### config.mk
export PLATFORM = asap7
export DESIGN_NAME = idle_anim_ctrl_flat
export DESIGN_NICKNAME = d
export VERILOG_FILES = /design/src/rtl/idle_anim_ctrl_pkg.sv /design/src/rtl/idle_anim_ctrl_if.sv /design/src/rtl/idle_raster_cnt.sv /design/src/rtl/idle_anim_ctrl.sv /design/src/flat_wrapper.sv
export SDC_FILE = /design/constraint.sdc
export NUM_CORES = 1
export LEC_CHECK = 0
export ABC_AREA = 1
export BUFFER_PORTS_ARGS = -buffer_cell BUFx2_ASAP7_75t_R
export CAP_MARGIN = 0
export CORE_MARGIN = 1
export CORE_UTILIZATION = 50
export CORNER = WC
export DETAILED_ROUTE_END_ITERATION = 7
export GPL_TIMING_DRIVEN = 0
export PLACE_DENSITY_LB_ADDON = 0.05
export SYNTH_ARGS = -nofsm -noshare
export SYNTH_HDL_FRONTEND = slang
export SYNTH_SLANG_ARGS = --single-unit
### constraint.sdc
# times in ps, capacitances in fF
create_clock -name clk -period 467 [get_ports clk]
set_clock_uncertainty 15 [all_clocks]
set_input_delay 70.05 -clock clk [delete_from_list [all_inputs] [get_ports clk]]
set_output_delay 70.05 -clock clk [all_outputs]
set_load 0.5 [all_outputs]
### src/rtl/idle_anim_ctrl_pkg.sv
// Shared types and constants for the idle animation controller.
// Screen geometry, FSM states and the RGB565 pixel type.
package idle_anim_ctrl_pkg;

  localparam int LCD_WIDTH  = 132;
  localparam int LCD_HEIGHT = 132;

  typedef enum logic [1:0] {
    IDLE,
    SCAN,
    FLUSH,
    DONE
  } state_t;

  typedef logic [15:0] rgb565_t;

  function automatic int cnt_w(input int n);
    return (n <= 1) ? 1 : $clog2(n);
  endfunction

endpackage

### src/rtl/idle_anim_ctrl_if.sv
// ROM address/data and pixel handshake bundle.
// master = animation controller, slave = ROM plus display writer.
interface idle_anim_ctrl_if;
  import idle_anim_ctrl_pkg::*;

  logic [3:0] step;
  logic [7:0] ram_addr_x;
  logic [7:0] ram_addr_y;
  rgb565_t    ram_data;
  rgb565_t    pix_data;
  logic       pix_valid;
  logic       pix_ready;
  logic       frame_done;

  modport master (
    output step, ram_addr_x, ram_addr_y,
    output pix_data, pix_valid, frame_done,
    input  ram_data, pix_ready
  );

  modport slave (
    input  step, ram_addr_x, ram_addr_y,
    input  pix_data, pix_valid, frame_done,
    output ram_data, pix_ready
  );

endinterface

### src/rtl/idle_raster_cnt.sv
// Raster x/y walker with a per-step frame counter.
// One advance moves one pixel; wrapping the last line bumps the frame.
module idle_raster_cnt
  import idle_anim_ctrl_pkg::*;
#(
  parameter int WIDTH       = LCD_WIDTH,
  parameter int HEIGHT      = LCD_HEIGHT,
  parameter int HOLD_FRAMES = 2
) (
  input  logic       clk,
  input  logic       rst_n,
  input  logic       clr,
  input  logic       advance,
  output logic [7:0] x,
  output logic [7:0] y,
  output logic       last_pixel,
  output logic       last_frame
);

  localparam int XW = cnt_w(WIDTH);
  localparam int YW = cnt_w(HEIGHT);
  localparam int FW = cnt_w(HOLD_FRAMES);

  localparam logic [XW-1:0] XMAX = XW'(WIDTH - 1);
  localparam logic [YW-1:0] YMAX = YW'(HEIGHT - 1);
  localparam logic [FW-1:0] FMAX = FW'(HOLD_FRAMES - 1);

  logic [XW-1:0] x_q;
  logic [YW-1:0] y_q;
  logic [FW-1:0] f_q;

  always_ff @(posedge clk or negedge rst_n) begin
    if (!rst_n) begin
      x_q <= '0;
      y_q <= '0;
      f_q <= '0;
    end else if (clr) begin
      x_q <= '0;
      y_q <= '0;
      f_q <= '0;
    end else if (advance) begin
      if (x_q == XMAX) begin
        x_q <= '0;
        if (y_q == YMAX) begin
          y_q <= '0;
          f_q <= (f_q == FMAX) ? '0 : f_q + 1'b1;
        end else begin
          y_q <= y_q + 1'b1;
        end
      end else begin
        x_q <= x_q + 1'b1;
      end
    end
  end

  assign x          = 8'(x_q);
  assign y          = 8'(y_q);
  assign last_pixel = (x_q == XMAX) && (y_q == YMAX);
  assign last_frame = (f_q == FMAX);

endmodule

### src/rtl/idle_anim_ctrl.sv
// Idle-screen animation scanner: walks the ROM raster per step.
// Define IDLE_ANIM_LOOP_EN to loop steps forever instead of stopping.
module idle_anim_ctrl
  import idle_anim_ctrl_pkg::*;
#(
  parameter int WIDTH       = LCD_WIDTH,
  parameter int HEIGHT      = LCD_HEIGHT,
  parameter int NUM_STEPS   = 4,
  parameter int HOLD_FRAMES = 2
) (
  input  logic              clk,
  input  logic              rst_n,
  input  logic              start,
  input  logic              stop,
  output logic              busy,
  idle_anim_ctrl_if.master  bus
);

`ifdef IDLE_ANIM_LOOP_EN
  localparam bit LOOP = 1'b1;
`else
  localparam bit LOOP = 1'b0;
`endif

  localparam logic [3:0] SMAX = 4'(NUM_STEPS - 1);

  state_t     state, state_n;
  logic [3:0] step_q;
  rgb565_t    pix_q;
  logic       valid_q;
  logic       done_q;
  logic       load, accept, clr, advance;
  logic       last_pixel, last_frame, last_step;

  idle_raster_cnt #(
    .WIDTH       (WIDTH),
    .HEIGHT      (HEIGHT),
    .HOLD_FRAMES (HOLD_FRAMES)
  ) u_cnt (
    .clk        (clk),
    .rst_n      (rst_n),
    .clr        (clr),
    .advance    (advance),
    .x          (bus.ram_addr_x),
    .y          (bus.ram_addr_y),
    .last_pixel (last_pixel),
    .last_frame (last_frame)
  );

  assign last_step = (step_q == SMAX);

  always_ff @(posedge clk or negedge rst_n) begin
    if (!rst_n) state <= IDLE;
    else        state <= state_n;
  end

  always_comb begin
    state_n = state;
    load    = 1'b0;
    accept  = 1'b0;
    clr     = 1'b0;
    unique case (state)
      IDLE: begin
        if (start) begin
          state_n = SCAN;
          clr     = 1'b1;
        end
      end
      SCAN: begin
        load = !valid_q || bus.pix_ready;
        if (load && last_pixel) state_n = FLUSH;
      end
      FLUSH: begin
        if (bus.pix_ready) begin
          accept  = 1'b1;
          state_n = SCAN;
          if (last_frame && last_step && !LOOP)
            state_n = DONE;
        end
      end
      DONE: begin
        if (start) begin
          state_n = SCAN;
          clr     = 1'b1;
        end
      end
    endcase
    if (stop) begin
      state_n = IDLE;
      clr     = 1'b1;
      load    = 1'b0;
      accept  = 1'b0;
    end
  end

  // The final pixel holds its address until FLUSH sees it accepted.
  assign advance = (load && !last_pixel) || accept;

  always_ff @(posedge clk or negedge rst_n) begin
    if (!rst_n) begin
      step_q  <= '0;
      pix_q   <= '0;
      valid_q <= 1'b0;
      done_q  <= 1'b0;
    end else begin
      done_q <= accept;
      if (clr) begin
        step_q  <= '0;
        pix_q   <= '0;
        valid_q <= 1'b0;
      end else if (load) begin
        pix_q   <= bus.ram_data;
        valid_q <= 1'b1;
      end else if (accept) begin
        pix_q   <= '0;
        valid_q <= 1'b0;
        if (last_frame) begin
          if (!last_step)  step_q <= step_q + 4'd1;
          else if (LOOP)   step_q <= '0;
        end
      end
    end
  end

  assign bus.step       = step_q;
  assign bus.pix_data   = pix_q;
  assign bus.pix_valid  = valid_q;
  assign bus.frame_done = done_q;
  assign busy = (state == SCAN) || (state == FLUSH);

endmodule

### src/flat_wrapper.sv
// flat-port wrapper written by rule: the top's interface ports become plain ports
module idle_anim_ctrl_flat import idle_anim_ctrl_pkg::*;
#(
  parameter int WIDTH       = LCD_WIDTH,
  parameter int HEIGHT      = LCD_HEIGHT,
  parameter int NUM_STEPS   = 4,
  parameter int HOLD_FRAMES = 2
)
  (clk, rst_n, start, stop, busy, bus_step, bus_ram_addr_x, bus_ram_addr_y, bus_pix_data, bus_pix_valid, bus_frame_done, bus_ram_data, bus_pix_ready);
  idle_anim_ctrl_if bus_i ();
  input  logic clk;
  input  logic rst_n;
  input  logic start;
  input  logic stop;
  output logic busy;
  output wire logic [$bits(bus_i.step)-1:0] bus_step;
  output wire logic [$bits(bus_i.ram_addr_x)-1:0] bus_ram_addr_x;
  output wire logic [$bits(bus_i.ram_addr_y)-1:0] bus_ram_addr_y;
  output wire logic [$bits(bus_i.pix_data)-1:0] bus_pix_data;
  output wire logic [$bits(bus_i.pix_valid)-1:0] bus_pix_valid;
  output wire logic [$bits(bus_i.frame_done)-1:0] bus_frame_done;
  input wire logic [$bits(bus_i.ram_data)-1:0] bus_ram_data;
  input wire logic [$bits(bus_i.pix_ready)-1:0] bus_pix_ready;
  assign bus_step = bus_i.step;
  assign bus_ram_addr_x = bus_i.ram_addr_x;
  assign bus_ram_addr_y = bus_i.ram_addr_y;
  assign bus_pix_data = bus_i.pix_data;
  assign bus_pix_valid = bus_i.pix_valid;
  assign bus_frame_done = bus_i.frame_done;
  assign bus_i.ram_data = bus_ram_data;
  assign bus_i.pix_ready = bus_pix_ready;
  idle_anim_ctrl #(.WIDTH(WIDTH), .HEIGHT(HEIGHT), .NUM_STEPS(NUM_STEPS), .HOLD_FRAMES(HOLD_FRAMES)) u_core (.clk(clk), .rst_n(rst_n), .start(start), .stop(stop), .busy(busy), .bus(bus_i));
endmodule
# Word-level counts from Yosys, hierarchy flattened
# Index checks and enable logic that the tools add are counted.
op_classes:
  add_sub_neg: 4
  eq_ne: 11
  muxes: 37
  reduce_logical: 21
op_table:
  columns: ["operator", "n"]
  rows:
  - ["$mux 8", 7]
  - ["$mux 16", 3]
  - ["$mux 4", 5]
  - ["$add 8x1->8 const B", 2]
  - ["$eq 8x8->1 const B", 2]
  - ["$mux 1", 16]
  - ["$mux 2", 5]
  - ["$reduce_bool 2->1", 5]
  - ["$pmux 2 s3", 1]
  - ["$reduce_and 3->1", 2]
  - ["$add 4x1->4 const B", 1]
  - ["$eq 2x2->1 const B", 2]
  - ["$eq 4x2->1 const B", 1]
  - ["$logic_and 1x1->1", 4]
  - ["$reduce_and 4->1", 1]
  - ["$logic_or 1x1->1", 3]
  - ["$ne 3x1->1 const B", 1]
  - ["$ne 3x2->1 const B", 1]
  - ["$ne 3x3->1 const B", 1]
  - ["$reduce_bool 3->1", 1]
  - ["$eq 2x1->1 const B", 1]
  - ["$logic_not 1->1", 2]
  - ["$logic_not 2->1", 1]
  - ["$ne 2x1->1 const B", 1]
  - ["other kinds (4)", 4]
totals:
  ff_bits: 41
  inputBits: 21
  out_inout_bits: 39

# Depth between registers and ports, before layout
# Gate-level depths: netlist (run 1).
logic_depth:
  word_depth: 8
  mapped_depth: 10

# Cells and area by module
# A second synthesis (run 1) with hierarchy kept.
unflattened:
  hier_cells: 280
  hier_area_um2: 37.995
modules_own_cells:
  columns: ["mod", "n_inst", "cells_each", "area_per_inst_um2"]
  rows:
  - ["idle_anim_ctrl", 1, 137, 19.085]
  - ["idle_raster_cnt", 1, 143, 18.910]

# Least setup slack after synthesis (run 1)
# OpenSTA, ideal clock, no wires.
synth_path:
  kind: "reg-to-reg"
  start: "reg u_core.state[1]"
  end: "reg u_core.u_cnt.y_q[2], in the netlist u_core.u_cnt.y[2]"
  setup_ps: 41.0
  arrival_time_ps: 411.4
  setup_slack_ps: -0.4
  path_stages_with_launch: 10
  path_buffers: 2
  synth_period_minus_slack_ps: 467.4
  path_cell_list: "DFFASRHQNx1 NAND2x2 NOR2x2 NAND2x2 INVx3 BUFx6f AOI21x1 BUFx6f OAI21x1 OAI21x1"
synth_between:
  elab_chain_cells: 7
  word_cells_on_any_way: 17
  cone_classes: "3 x eq/ne; 7 x mux; 7 x reduce/logical"
synth_lines:
  columns: ["item", "line", "text"]
  rows:
  - ["start: declaration", "idle_anim_ctrl.sv:27", "state_t state, state_n;"]
  - ["start signal: assignment", "idle_anim_ctrl.sv:54", "else state <= state_n;"]
  - ["$eq 2x1->1", "idle_anim_ctrl.sv:62", "unique case (state)"]
  - ["$mux 1", "idle_anim_ctrl.sv:62", null]
  - ["$mux 1", "idle_anim_ctrl.sv:88", "if (stop) begin"]
  - ["$logic_and 1x1->1", "idle_anim_ctrl.sv:97", "assign advance = (load && !last_pixel) || accept;"]
  - ["$logic_or 1x1->1", "idle_anim_ctrl.sv:97", null]
  - ["$reduce_bool 2->1 (no line)", null, null]
  - ["$reduce_and 2->1 (no line)", null, null]
  - ["end signal: assignment", "idle_raster_cnt.sv:48", "y_q <= y_q + 1'b1;"]
  - ["end: declaration", "idle_raster_cnt.sv:29", "logic [YW-1:0] y_q;"]
# Several ways; a longest one is shown, not always the timed one.
# A chain may end at the register's enable or synchronous reset.

# Worst setup path in the final report (run 1)
layout_path:
  start: "reg u_core.state[1]"
  end: "reg u_core.pix_q[8], in the netlist u_core.bus.pix_data[8]"
layout_between:
  elab_chain_cells: 5
  word_cells_on_any_way: 14
  cone_classes: "3 x eq/ne; 8 x mux; 3 x reduce/logical"
layout_lines:
  columns: ["item", "line", "text"]
  rows:
  - ["$eq 2x2->1, or another cell as far along", "idle_anim_ctrl.sv:62", null]
  - ["$reduce_or 2->1 (no line) or $mux 1 (tied branches)", null, null]
  - ["$mux 1, on equally long branches", null, null]
  - ["$mux 1 or $mux 16 (tied branches)", "idle_anim_ctrl.sv:88, idle_anim_ctrl.sv:111", null]
  - ["$reduce_bool 3->1 (no line) or $mux 16 (tied branches)", null, null]
  - ["end signal: assignment", "idle_anim_ctrl.sv:112", "pix_q <= bus.ram_data;"]
  - ["end: declaration", "idle_anim_ctrl.sv:29", "rgb565_t pix_q;"]
# Several ways; a longest one is shown, not always the timed one.

==> results.sh, run 1 <==
export IMPL_synth_most_common_cell="INVx1"
export IMPL_via_per_inst=5.81
export IMPL_start_kind="register"
export IMPL_htreeDepth=2
export IMPL_synth_compound_area_share_pct=23.2
export IMPL_hpwl_um=502
export IMPL_fin_crit_sh_pct=97.3
export IMPL_drv_cap=0
export IMPL_port_buffers=59
export IMPL_dieArea_um2=112
export IMPL_critical_path_buf_inv_count=2
export IMPL_stdcell_count=461
export IMPL_grt_overflow=0
export IMPL_drt_wl_total_um=693
export IMPL_placed_cells=426
export IMPL_slowest_stage="DFFASRHQNx1"
export IMPL_clock_path_buffers=2
export IMPL_worstSetupEndpointType="register"
export IMPL_yosysSeqAreaShare_pct=42.2
export IMPL_status="complete, no violations"
export IMPL_die_h_um=10.6
export IMPL_synth_area_um2=36.8
export IMPL_grt_pass1_vias=2602
export IMPL_crit_chain="BUFx2 > NOR2x1 > AOI21x1 > OAI21x1 > NOR2x1 > BUFx3 > AO22x1"
export IMPL_start_util_pct=51.6
export IMPL_grt_max_degree=42
export IMPL_r2r_cells=7
export IMPL_cts_root_buf="BUFx2"
export IMPL_yosys_area_top_type="DFFASRHQNx1"
export IMPL_maxSlewViolCount=0
export IMPL_cts_tree="done"
export IMPL_required_ps=505
export IMPL_rsz0062_at_grt="yes"
export IMPL_clock_sinks=41
export IMPL_core_area_um2=71.4
export IMPL_fin_crit_ps=454
export IMPL_first_iter_violations=47
export IMPL_ys_seq_elements=41
export IMPL_max_stage_delay_ps=120
export IMPL_p_per_area_nw_per_um2=4650
export IMPL_place_gp_congestion=0.520
export IMPL_yosys_warnings=1
export IMPL_finalHoldViolCount=0
export IMPL_min_path_type="input port to async pin"
export IMPL_crit_family="flip-flops"
export IMPL_postRouteAntennaNets=0
export IMPL_synthTopCellsByCount="INVx1, DFFASRHQNx1, OAI21x1"
export IMPL_crit_arrival_ps=492
export IMPL_worstSetupPathDepth=7
export IMPL_tightest_slew_ps=272
export IMPL_max_freq_ghz=2.20
export IMPL_placementRows=31
export IMPL_num_antenna_cells=0
export IMPL_area_growth_pct=29.5
export IMPL_synthSimpleGateAreaFrac_pct=23.9
export IMPL_ir_drop_mv=1.61
export IMPL_synth_xor_area_share_pct=1.74
export IMPL_synth_top_area_share_pct=42.2
export IMPL_cts_buffers=5
export IMPL_worstSetupPathType="register to register"
export IMPL_grtUsageTotal_pct=8.07
export IMPL_nNetsFinal=419
export IMPL_post_drt_wl_per_cell_um=1.50
export IMPL_clk_latency_ps=80
export IMPL_drive_above_1_share_pct=34.6
export IMPL_pre_cts_ws_ps=-39.1
export IMPL_fillers=429
export IMPL_setup_slack_ps=12.7
export IMPL_async_flop_share_pct=100
export IMPL_syn_mean_instance_area_um2=0.139
export IMPL_synth_comb_area_leader="simple AND/OR/NAND/NOR gates"
export IMPL_die_w_um=10.6
export IMPL_vias=2679
export IMPL_io_pin_count=60
export IMPL_synth_adder_area_share_pct=0
export IMPL_holdWs_ps=19.3
export IMPL_setup_viol=0
export IMPL_path_clk_slew_ps=57
export IMPL_grt_pass1_wl_um=1180
export IMPL_synth_cell_types=28
export IMPL_first_pass_iters=4
export IMPL_syn_inst=265
export IMPL_crit_fanout=10
export IMPL_leakage_nw=513
export IMPL_crit_top_cell="NOR2x1"
export IMPL_maxSlewHeadroom_pct=15.0
export IMPL_remaining_drc_errors=0
export IMPL_synth_flop_cell="DFFASRHQNx1"
export IMPL_synth_area_leaders="DFFASRHQNx1, OAI21x1, AO22x1"
-- cell usage in the layout, fill, tap and decap left out, types with 5 or more instances in the layout --
cell         netlist  final
TIEHIx1            1     41
AND2x2            10     10
DFFASRHQNx1       41     41
AOI21x1           12     12
OR3x1              6      6
NOR2x1            20     20
AO22x1            16     16
INVx2              5      6
INVx1             45     44
NAND2x1           21     20
NOR2x2             5      5
AO21x1             7      7
AND3x1             6      6
BUFx2              3     91
NAND3x1            9      9
OAI21x1           34     34
-- repair_timing --
| item | in CTS | in global routing |
|---|---|---|
| resized for setup | 2 | 2 |
| endpoints found under the setup margin | 27 | 22 |
| endpoints found under the hold margin | 17 | 0 |
| pin swaps | 3 | 2 |
| setup buffers | 7 | 3 |
| hold buffers | 17 | 0 |
-- registers in the layout, indices dropped and copies added (netlist names) --
register                 flops
u_core.u_cnt.last_frame      1
u_core.bus.step              4
u_core.u_cnt.x               8
u_core.bus.pix_valid         1
u_core.u_cnt.y               8
u_core.bus.frame_done        1
u_core.state                 2
u_core.bus.pix_data         16
-- where the power goes --
group          internal, mW  switching [mW]
logic                0.0419          0.0542
registers            0.0670         0.00832
clock network        0.0242          0.0257
total                 0.133          0.0882
-- per-stage QoR --
step | TNS [ps] | cell area [um^2] | total power [mW] | util (%)
floorplan | 0 | 38.6 | 0.143 | -
global placement | -305 | 44.7 | 0.165 | 62.6
detailed placement | -362 | 44.7 | 0.165 | 62.6
CTS | 0 | 47.4 | 0.221 | 66.4
global route | -22.9 | 47.7 | 0.232 | 66.8
finish | 0 | 47.7 | 0.222 | 66.8
-- path summary, 6_finish.rpt --
| kind | from | endpoint | slack (ps) |
|---|---|---|---|
| hold / removal | rst_n | u_core.u_cnt.x[6] | 19 |
| setup reg to reg | u_core.state[1] | u_core.bus.pix_data[8] | 13 |
| max in group asynchronous | rst_n | u_core.bus.pix_data[8] | 351 |
| hold reg to reg | u_core.bus.step[1] | u_core.bus.step[1] | 76 |
| setup / recovery | u_core.state[1] | u_core.bus.pix_data[8] | 13 |
| min in group clk | bus_ram_data[3] | u_core.bus.pix_data[3] | 23 |
-- cells by family after synthesis --
| group | count (synthesis) |
|---|---|
| and+or+nand+nor | 85 |
| AOI/OAI and AO/OA | 73 |
| DFF | 41 |
| xor gates and xnor gates | 4 |
| other | 1 |
| buffers and inverters | 61 |
-- area by class of cell --
class / count / area [um^2] / share of cell area [%]
inverters: 54 / 2.57 / 5.38
tie cells: 41 / 1.79 / 3.76
clock buffers: 8 / 0.846 / 1.77
flip-flops and latches: 41 / 15.5 / 32.6
plain buffers: 7 / 0.744 / 1.56
repair buffers: 86 / 6.36 / 13.3
well taps: 62 / 1.81 / 3.79
multi-input cells: 162 / 18.0 / 37.8
-- routing by layer --
layer | track usage, % | wire length [um]
M7 | 0 | 0
M6 | 0 | 0
M5 | 2.13 | 22
M4 | 2.67 | 62
M3 | 16.1 | 344
M2 | 18.4 | 264
Note: power is estimated with default switching activity, not from simulation.
==> run 2: changes to the inputs <==
==> constraint.sdc (replaced) <==
# times in ps, capacitances in fF
create_clock -name clk -period 434 [get_ports clk]
set_clock_uncertainty 15 [all_clocks]
set_input_delay 65.1 -clock clk [delete_from_list [all_inputs] [get_ports clk]]
set_output_delay 65.1 -clock clk [all_outputs]
set_load 0.5 [all_outputs]
==> run 2 against run 1 <==
Effect of this change:
- fmax up 4.9%
- largest power group unchanged
- total power up 13%
- critical path type unchanged
- via count up 3.0%
==> results.sh, run 2 (same netlist as run 1, synthesis figures left out) <==
export IMPL_placed_cells=426
export IMPL_drv_cap=0
export IMPL_grt_overflow=0
export IMPL_drive_above_1_share_pct=39.4
export IMPL_post_drt_wl_per_cell_um=1.52
export IMPL_core_area_um2=71.4
export IMPL_final_cell_area_um2=49.8
export IMPL_postRouteAntennaNets=0
export IMPL_port_buffers=59
export IMPL_finalHoldViolCount=0
export IMPL_placementRows=31
export IMPL_setup_slack_ps=1.06
export IMPL_worstSetupPathType="register to register"
export IMPL_worstSetupEndpointType="register"
export IMPL_fin_crit_sh_pct=99.8
export IMPL_highest_layer="M5"
export IMPL_crit_top_cell="OAI21x1"
export IMPL_tightest_slew_ps=278
export IMPL_maxSlewHeadroom_pct=13.0
export IMPL_place_area_um2=44.7
export IMPL_grtUsageTotal_pct=8.19
export IMPL_vias=2760
export IMPL_via_per_inst=5.74
export IMPL_crit_family="compound AO/OA/AOI/OAI gates"
export IMPL_clock_path_buffers=2
export IMPL_grt_pass1_wl_um=1180
export IMPL_area_growth_pct=35.2
export IMPL_num_antenna_cells=0
export IMPL_path_clk_slew_ps=64
export IMPL_io_pin_count=60
export IMPL_power_mw=0.250
export IMPL_die_w_um=10.6
export IMPL_first_pass_iters=4
export IMPL_die_h_um=10.6
export IMPL_grt_pass1_vias=2646
export IMPL_cp_startpoint="u_core.state[1]"
export IMPL_required_ps=476
export IMPL_final_util_pct=69.7
export IMPL_setup_viol=0
export IMPL_min_from="bus_ram_data[10]"
export IMPL_cts_root_buf="BUFx2"
export IMPL_dr_wl_m3_um=354
export IMPL_critical_path_buf_inv_count=2
export IMPL_remaining_drc_errors=0
export IMPL_final_cell_mix="BUFx2, INVx1, DFFASRHQNx1, TIEHIx1, OAI21x1"
export IMPL_clock_sinks=41
export IMPL_crit_chain="BUFx3 > OAI21x1 > OAI21x1 > AOI21x1 > BUFx3 > NAND2x1 > OAI21x1"
export IMPL_max_freq_ghz=2.31
export IMPL_ir_drop_mv=1.61
export IMPL_cts_buffers=5
export IMPL_pre_cts_ws_ps=-73.3
export IMPL_fin_crit_ps=433
export IMPL_worstSetupPathDepth=7
export IMPL_rsz0062_at_grt="yes"
export IMPL_drt_wl_total_um=729
export IMPL_r2r_start="u_core.state[1]"
export IMPL_leakage_nw=556
export IMPL_start_util_pct=51.6
export IMPL_min_path_type="input port to register"
export IMPL_hpwl_um=517
export IMPL_clk_latency_ps=83
export IMPL_htreeDepth=2
export IMPL_holdPathStages=3
export IMPL_first_iter_violations=33
export IMPL_cts_tree="done"
export IMPL_largest_register_ffs=16
export IMPL_status="complete, no violations"
export IMPL_nNetsFinal=439
export IMPL_crit_fanout=5
export IMPL_start_kind="register"
export IMPL_crit_arrival_ps=475
export IMPL_slowest_stage="DFFASRHQNx1"
export IMPL_stdcell_count=481
export IMPL_r2r_cells=7
export IMPL_grt_max_degree=42
export IMPL_dr_wl_m4_um=66
export IMPL_p_per_area_nw_per_um2=5020
export IMPL_wl_m2_um=273
export IMPL_layout_commonest_cell="BUFx2"
export IMPL_dieArea_um2=112
export IMPL_max_stage_delay_ps=124
export IMPL_maxSlewViolCount=0
export IMPL_place_gp_congestion=0.525
## run 2: repair_timing
action,4_1_cts,5_1_grt
gates resized for setup,13,7
gates cloned,2,0
setup buffers,16,13
endpoints found under the setup margin,28,19
hold endpoints to repair,17,0
hold buffers,17,0
pin swaps,11,16
## run 2: where the power goes
group | internal (mW) | switching, mW
Sequential | 0.0721 | 0.00744
Combinational | 0.0517 | 0.0636
Clock | 0.0242 | 0.0301
## run 2: layer usage
metal	track usage [%]	up-vias
M7	0	-
M3	16.7	125
M1	-	1112
M4	2.81	38
M6	0	0
M2	17.7	1485
M5	2.81	0
## run 2: layout make-up
type | count | area (um^2)
fillers | 425 | 21.6
multi-input cells | 162 | 18.4
flip-flops and latches | 41 | 15.5
repair buffers | 107 | 8.05
inverters | 54 | 2.61
well taps | 62 | 1.81
tie cells | 41 | 1.79
clock buffers | 7 | 0.744
plain buffers | 6 | 0.685
clock inverters | 1 | 0.102
## run 2: final timing paths
path	to	slack, ps
max	u_core.u_cnt.x[6]	1
min	u_core.bus.pix_data[10]	14
max reg2reg	u_core.u_cnt.x[6]	1
min reg2reg	u_core.bus.step[1]	77
max in group asynchronous	u_core.bus.pix_data[4]	325
min in group asynchronous	u_core.u_cnt.y[4]	17
## run 2: worst register-to-register path, stage delays in order (launching register included)
cell and delay (ps):
DFFASRHQNx1 124, BUFx3 45, OAI21x1 37, OAI21x1 46, AOI21x1 52, BUFx3 54
NAND2x1 22, OAI21x1 14
## run 2: stage by stage
stage	hold WS, ps	TNS (ps)
6_report	13.6	0
5_1_grt	5.64	-136
4_1_cts	8.98	-21.7
3_5_place_dp	78.9	-1106
3_3_place_gp	76.9	-1039
2_1_floorplan	21.9	-227
==> run 3: changes to the inputs <==
--- a/config.mk
+++ b/config.mk
@@ -8,8 +8,10 @@
 export ABC_AREA = 1
 export BUFFER_PORTS_ARGS = -buffer_cell BUFx2_ASAP7_75t_R
 export CAP_MARGIN = 0
+export CELL_PAD_IN_SITES_DETAIL_PLACEMENT = 2
+export CELL_PAD_IN_SITES_GLOBAL_PLACEMENT = 2
 export CORE_MARGIN = 1
-export CORE_UTILIZATION = 50
+export CORE_UTILIZATION = 36
 export CORNER = WC
 export DETAILED_ROUTE_END_ITERATION = 7
 export GPL_TIMING_DRIVEN = 0
==> run 3 against run 2 <==
Effect of this change:
- the run now ends with setup timing unresolved
- fmax decreased by 1.0%
- non-clock buffer count increased by 7
- die area increased by 31%
- setup slack got worse by 4.5 ps
- total power increased by 2.6%
- global-route usage decreased by 0.56 points
- critical path depth increased by 1
- highest routed layer unchanged
- first-iteration DRC count increased by 3.0%
- register-to-register slack got worse by 4 ps
- clock power decreased by 8.7%
==> results.sh, run 3 (same netlist as run 1, synthesis figures left out) <==
export IMPL_status="complete, but fails checks"
export IMPL_violations="setup timing"
export IMPL_dieArea_um2=147
export IMPL_power_mw=0.256
export IMPL_pre_cts_ws_ps=-76.9
export IMPL_hpwl_um=605
export IMPL_first_iter_violations=34
export IMPL_grt_pass1_wl_um=1450
export IMPL_fin_crit_ps=437
export IMPL_crit_chain="BUFx3 > NOR2x2 > AOI21x1 > OAI21x1 > INVx1 > NAND2x2 > AND2x2 > NOR2x1"
export IMPL_leakage_nw=573
export IMPL_crit_fanout=8
export IMPL_multi_input_area_um2=18.4
export IMPL_worstSetupPathType="register to register"
export IMPL_die_h_um=12.1
export IMPL_vias=2901
export IMPL_grt_pass1_vias=2904
export IMPL_path_clk_slew_ps=64
export IMPL_tightest_slew_ps=287
export IMPL_maxSlewHeadroom_pct=10.2
export IMPL_post_drt_wl_per_cell_um=1.79
export IMPL_min_path_type="input port to register"
export IMPL_start_util_pct=36.7
export IMPL_fin_crit_sh_pct=101
export IMPL_placementRows=37
export IMPL_setup_viol=8
export IMPL_cts_buffers=5
export IMPL_area_growth_pct=38.0
export IMPL_fillers=735
export IMPL_clock_sinks=41
export IMPL_seq_area_um2=15.5
export IMPL_maxSlewViolCount=0
export IMPL_cts_tree="done"
export IMPL_grt_overflow=0
export IMPL_p_per_area_nw_per_um2=5040
export IMPL_remaining_drc_errors=0
export IMPL_slowest_stage="DFFASRHQNx1"
export IMPL_drv_cap=0
export IMPL_grt_max_degree=42
export IMPL_required_ps=476
export IMPL_grtUsageTotal_pct=7.64
export IMPL_worstSetupEndpointType="register"
export IMPL_largest_register_ffs=16
export IMPL_place_area_um2=45.1
export IMPL_cts_root_buf="BUFx2"
export IMPL_num_antenna_cells=0
export IMPL_place_gp_congestion=0.529
export IMPL_rsz0062_at_grt="yes"
export IMPL_final_cell_mix="BUFx2, INVx1, DFFASRHQNx1, TIEHIx1, OAI21x1"
export IMPL_final_cell_area_um2=50.8
export IMPL_critical_path_buf_inv_count=2
export IMPL_clock_path_buffers=2
export IMPL_first_pass_iters=2
export IMPL_port_buffers=59
export IMPL_htreeDepth=2
export IMPL_die_w_um=12.1
export IMPL_crit_family="flip-flops"
export IMPL_clk_latency_ps=86
export IMPL_via_per_inst=5.80
export IMPL_start_kind="register"
export IMPL_max_freq_ghz=2.29
export IMPL_ir_drop_mv=1.86
export IMPL_setup_slack_ps=-3.41
export IMPL_io_pin_count=60
export IMPL_nNetsFinal=446
export IMPL_drive_above_1_share_pct=40.4
export IMPL_postRouteAntennaNets=0
export IMPL_max_stage_delay_ps=123
export IMPL_core_area_um2=100
export IMPL_crit_arrival_ps=479
export IMPL_finalHoldViolCount=0
export IMPL_layout_commonest_cell="BUFx2"
export IMPL_drt_wl_total_um=894
run 3: final timing paths:
kind                       cells after the start          startpoint                endpoint  slack (ps)
hold reg to reg                                1  u_core.bus.step[1]      u_core.bus.step[1]          79
hold / removal                                 3     bus_ram_data[8]  u_core.bus.pix_data[8]          11
min in group asynchronous                      1               rst_n   u_core.bus.frame_done          18
setup reg to reg                               8     u_core.state[1]       u_core.u_cnt.x[4]          -3
max in group asynchronous                      1               rst_n       u_core.u_cnt.x[6]         322
setup / recovery                               8     u_core.state[1]       u_core.u_cnt.x[4]          -3
run 3: area by class of cell:
cell class,count,area share (%)
inverter,54,5.08
multi-input combinational,162,36.3
sequential,41,30.6
timing repair buffer,113,17.2
tie,41,3.53
clock buffer,6,1.12
tap,74,4.25
buffer,7,1.72
clock inverter,2,0.287
run 3: power by group:
group | leakage, nW | switching, mW | internal [mW]
sequential | 77.3 | 0.00728 | 0.0721
clock | 11.1 | 0.0311 | 0.0185
combinational | 484 | 0.0677 | 0.0589
total | 573 | 0.106 | 0.150
run 3: per-stage QoR:
step | TNS (ps) | utilization [%] | instances | hold slack [ps]
finish | -14.0 | 50.6 | 500 | 11.5
global placement | -1243 | 44.9 | 438 | 78.1
global route | -556 | 50.6 | 500 | 3.50
detailed placement | -1295 | 44.9 | 438 | 79.7
CTS | -82.4 | 49.5 | 491 | 7.92
floorplan | -227 | - | 305 | 21.9
run 3: worst reg2reg max path, stage delays in order, from the launching register on:
cell and delay, ps:
DFFASRHQNx1 123, BUFx3 45, NOR2x2 21, AOI21x1 29, OAI21x1 38, INVx1 39, NAND2x2 40, AND2x2 45
NOR2x1 18
run 3: per-layer routing:
layer	share of wire, %	GRT usage [%]	wire [um]	vias up
M7	0	0	0	-
M6	0	0	0	0
M5	3.4	2.21	30	0
M4	4.4	1.92	39	30
M3	51	16.1	453	106
M2	41	16.9	371	1638
M1	-	-	-	1127
run 3: repair_timing:
action                                  CTS  global route
hold buffers                             17             0
pin swaps                                13             8
setup buffers                            26             9
resized for setup                        14             9
cloned                                    2             0
endpoints found under the setup margin   29            29
endpoints found under the hold margin    17             0
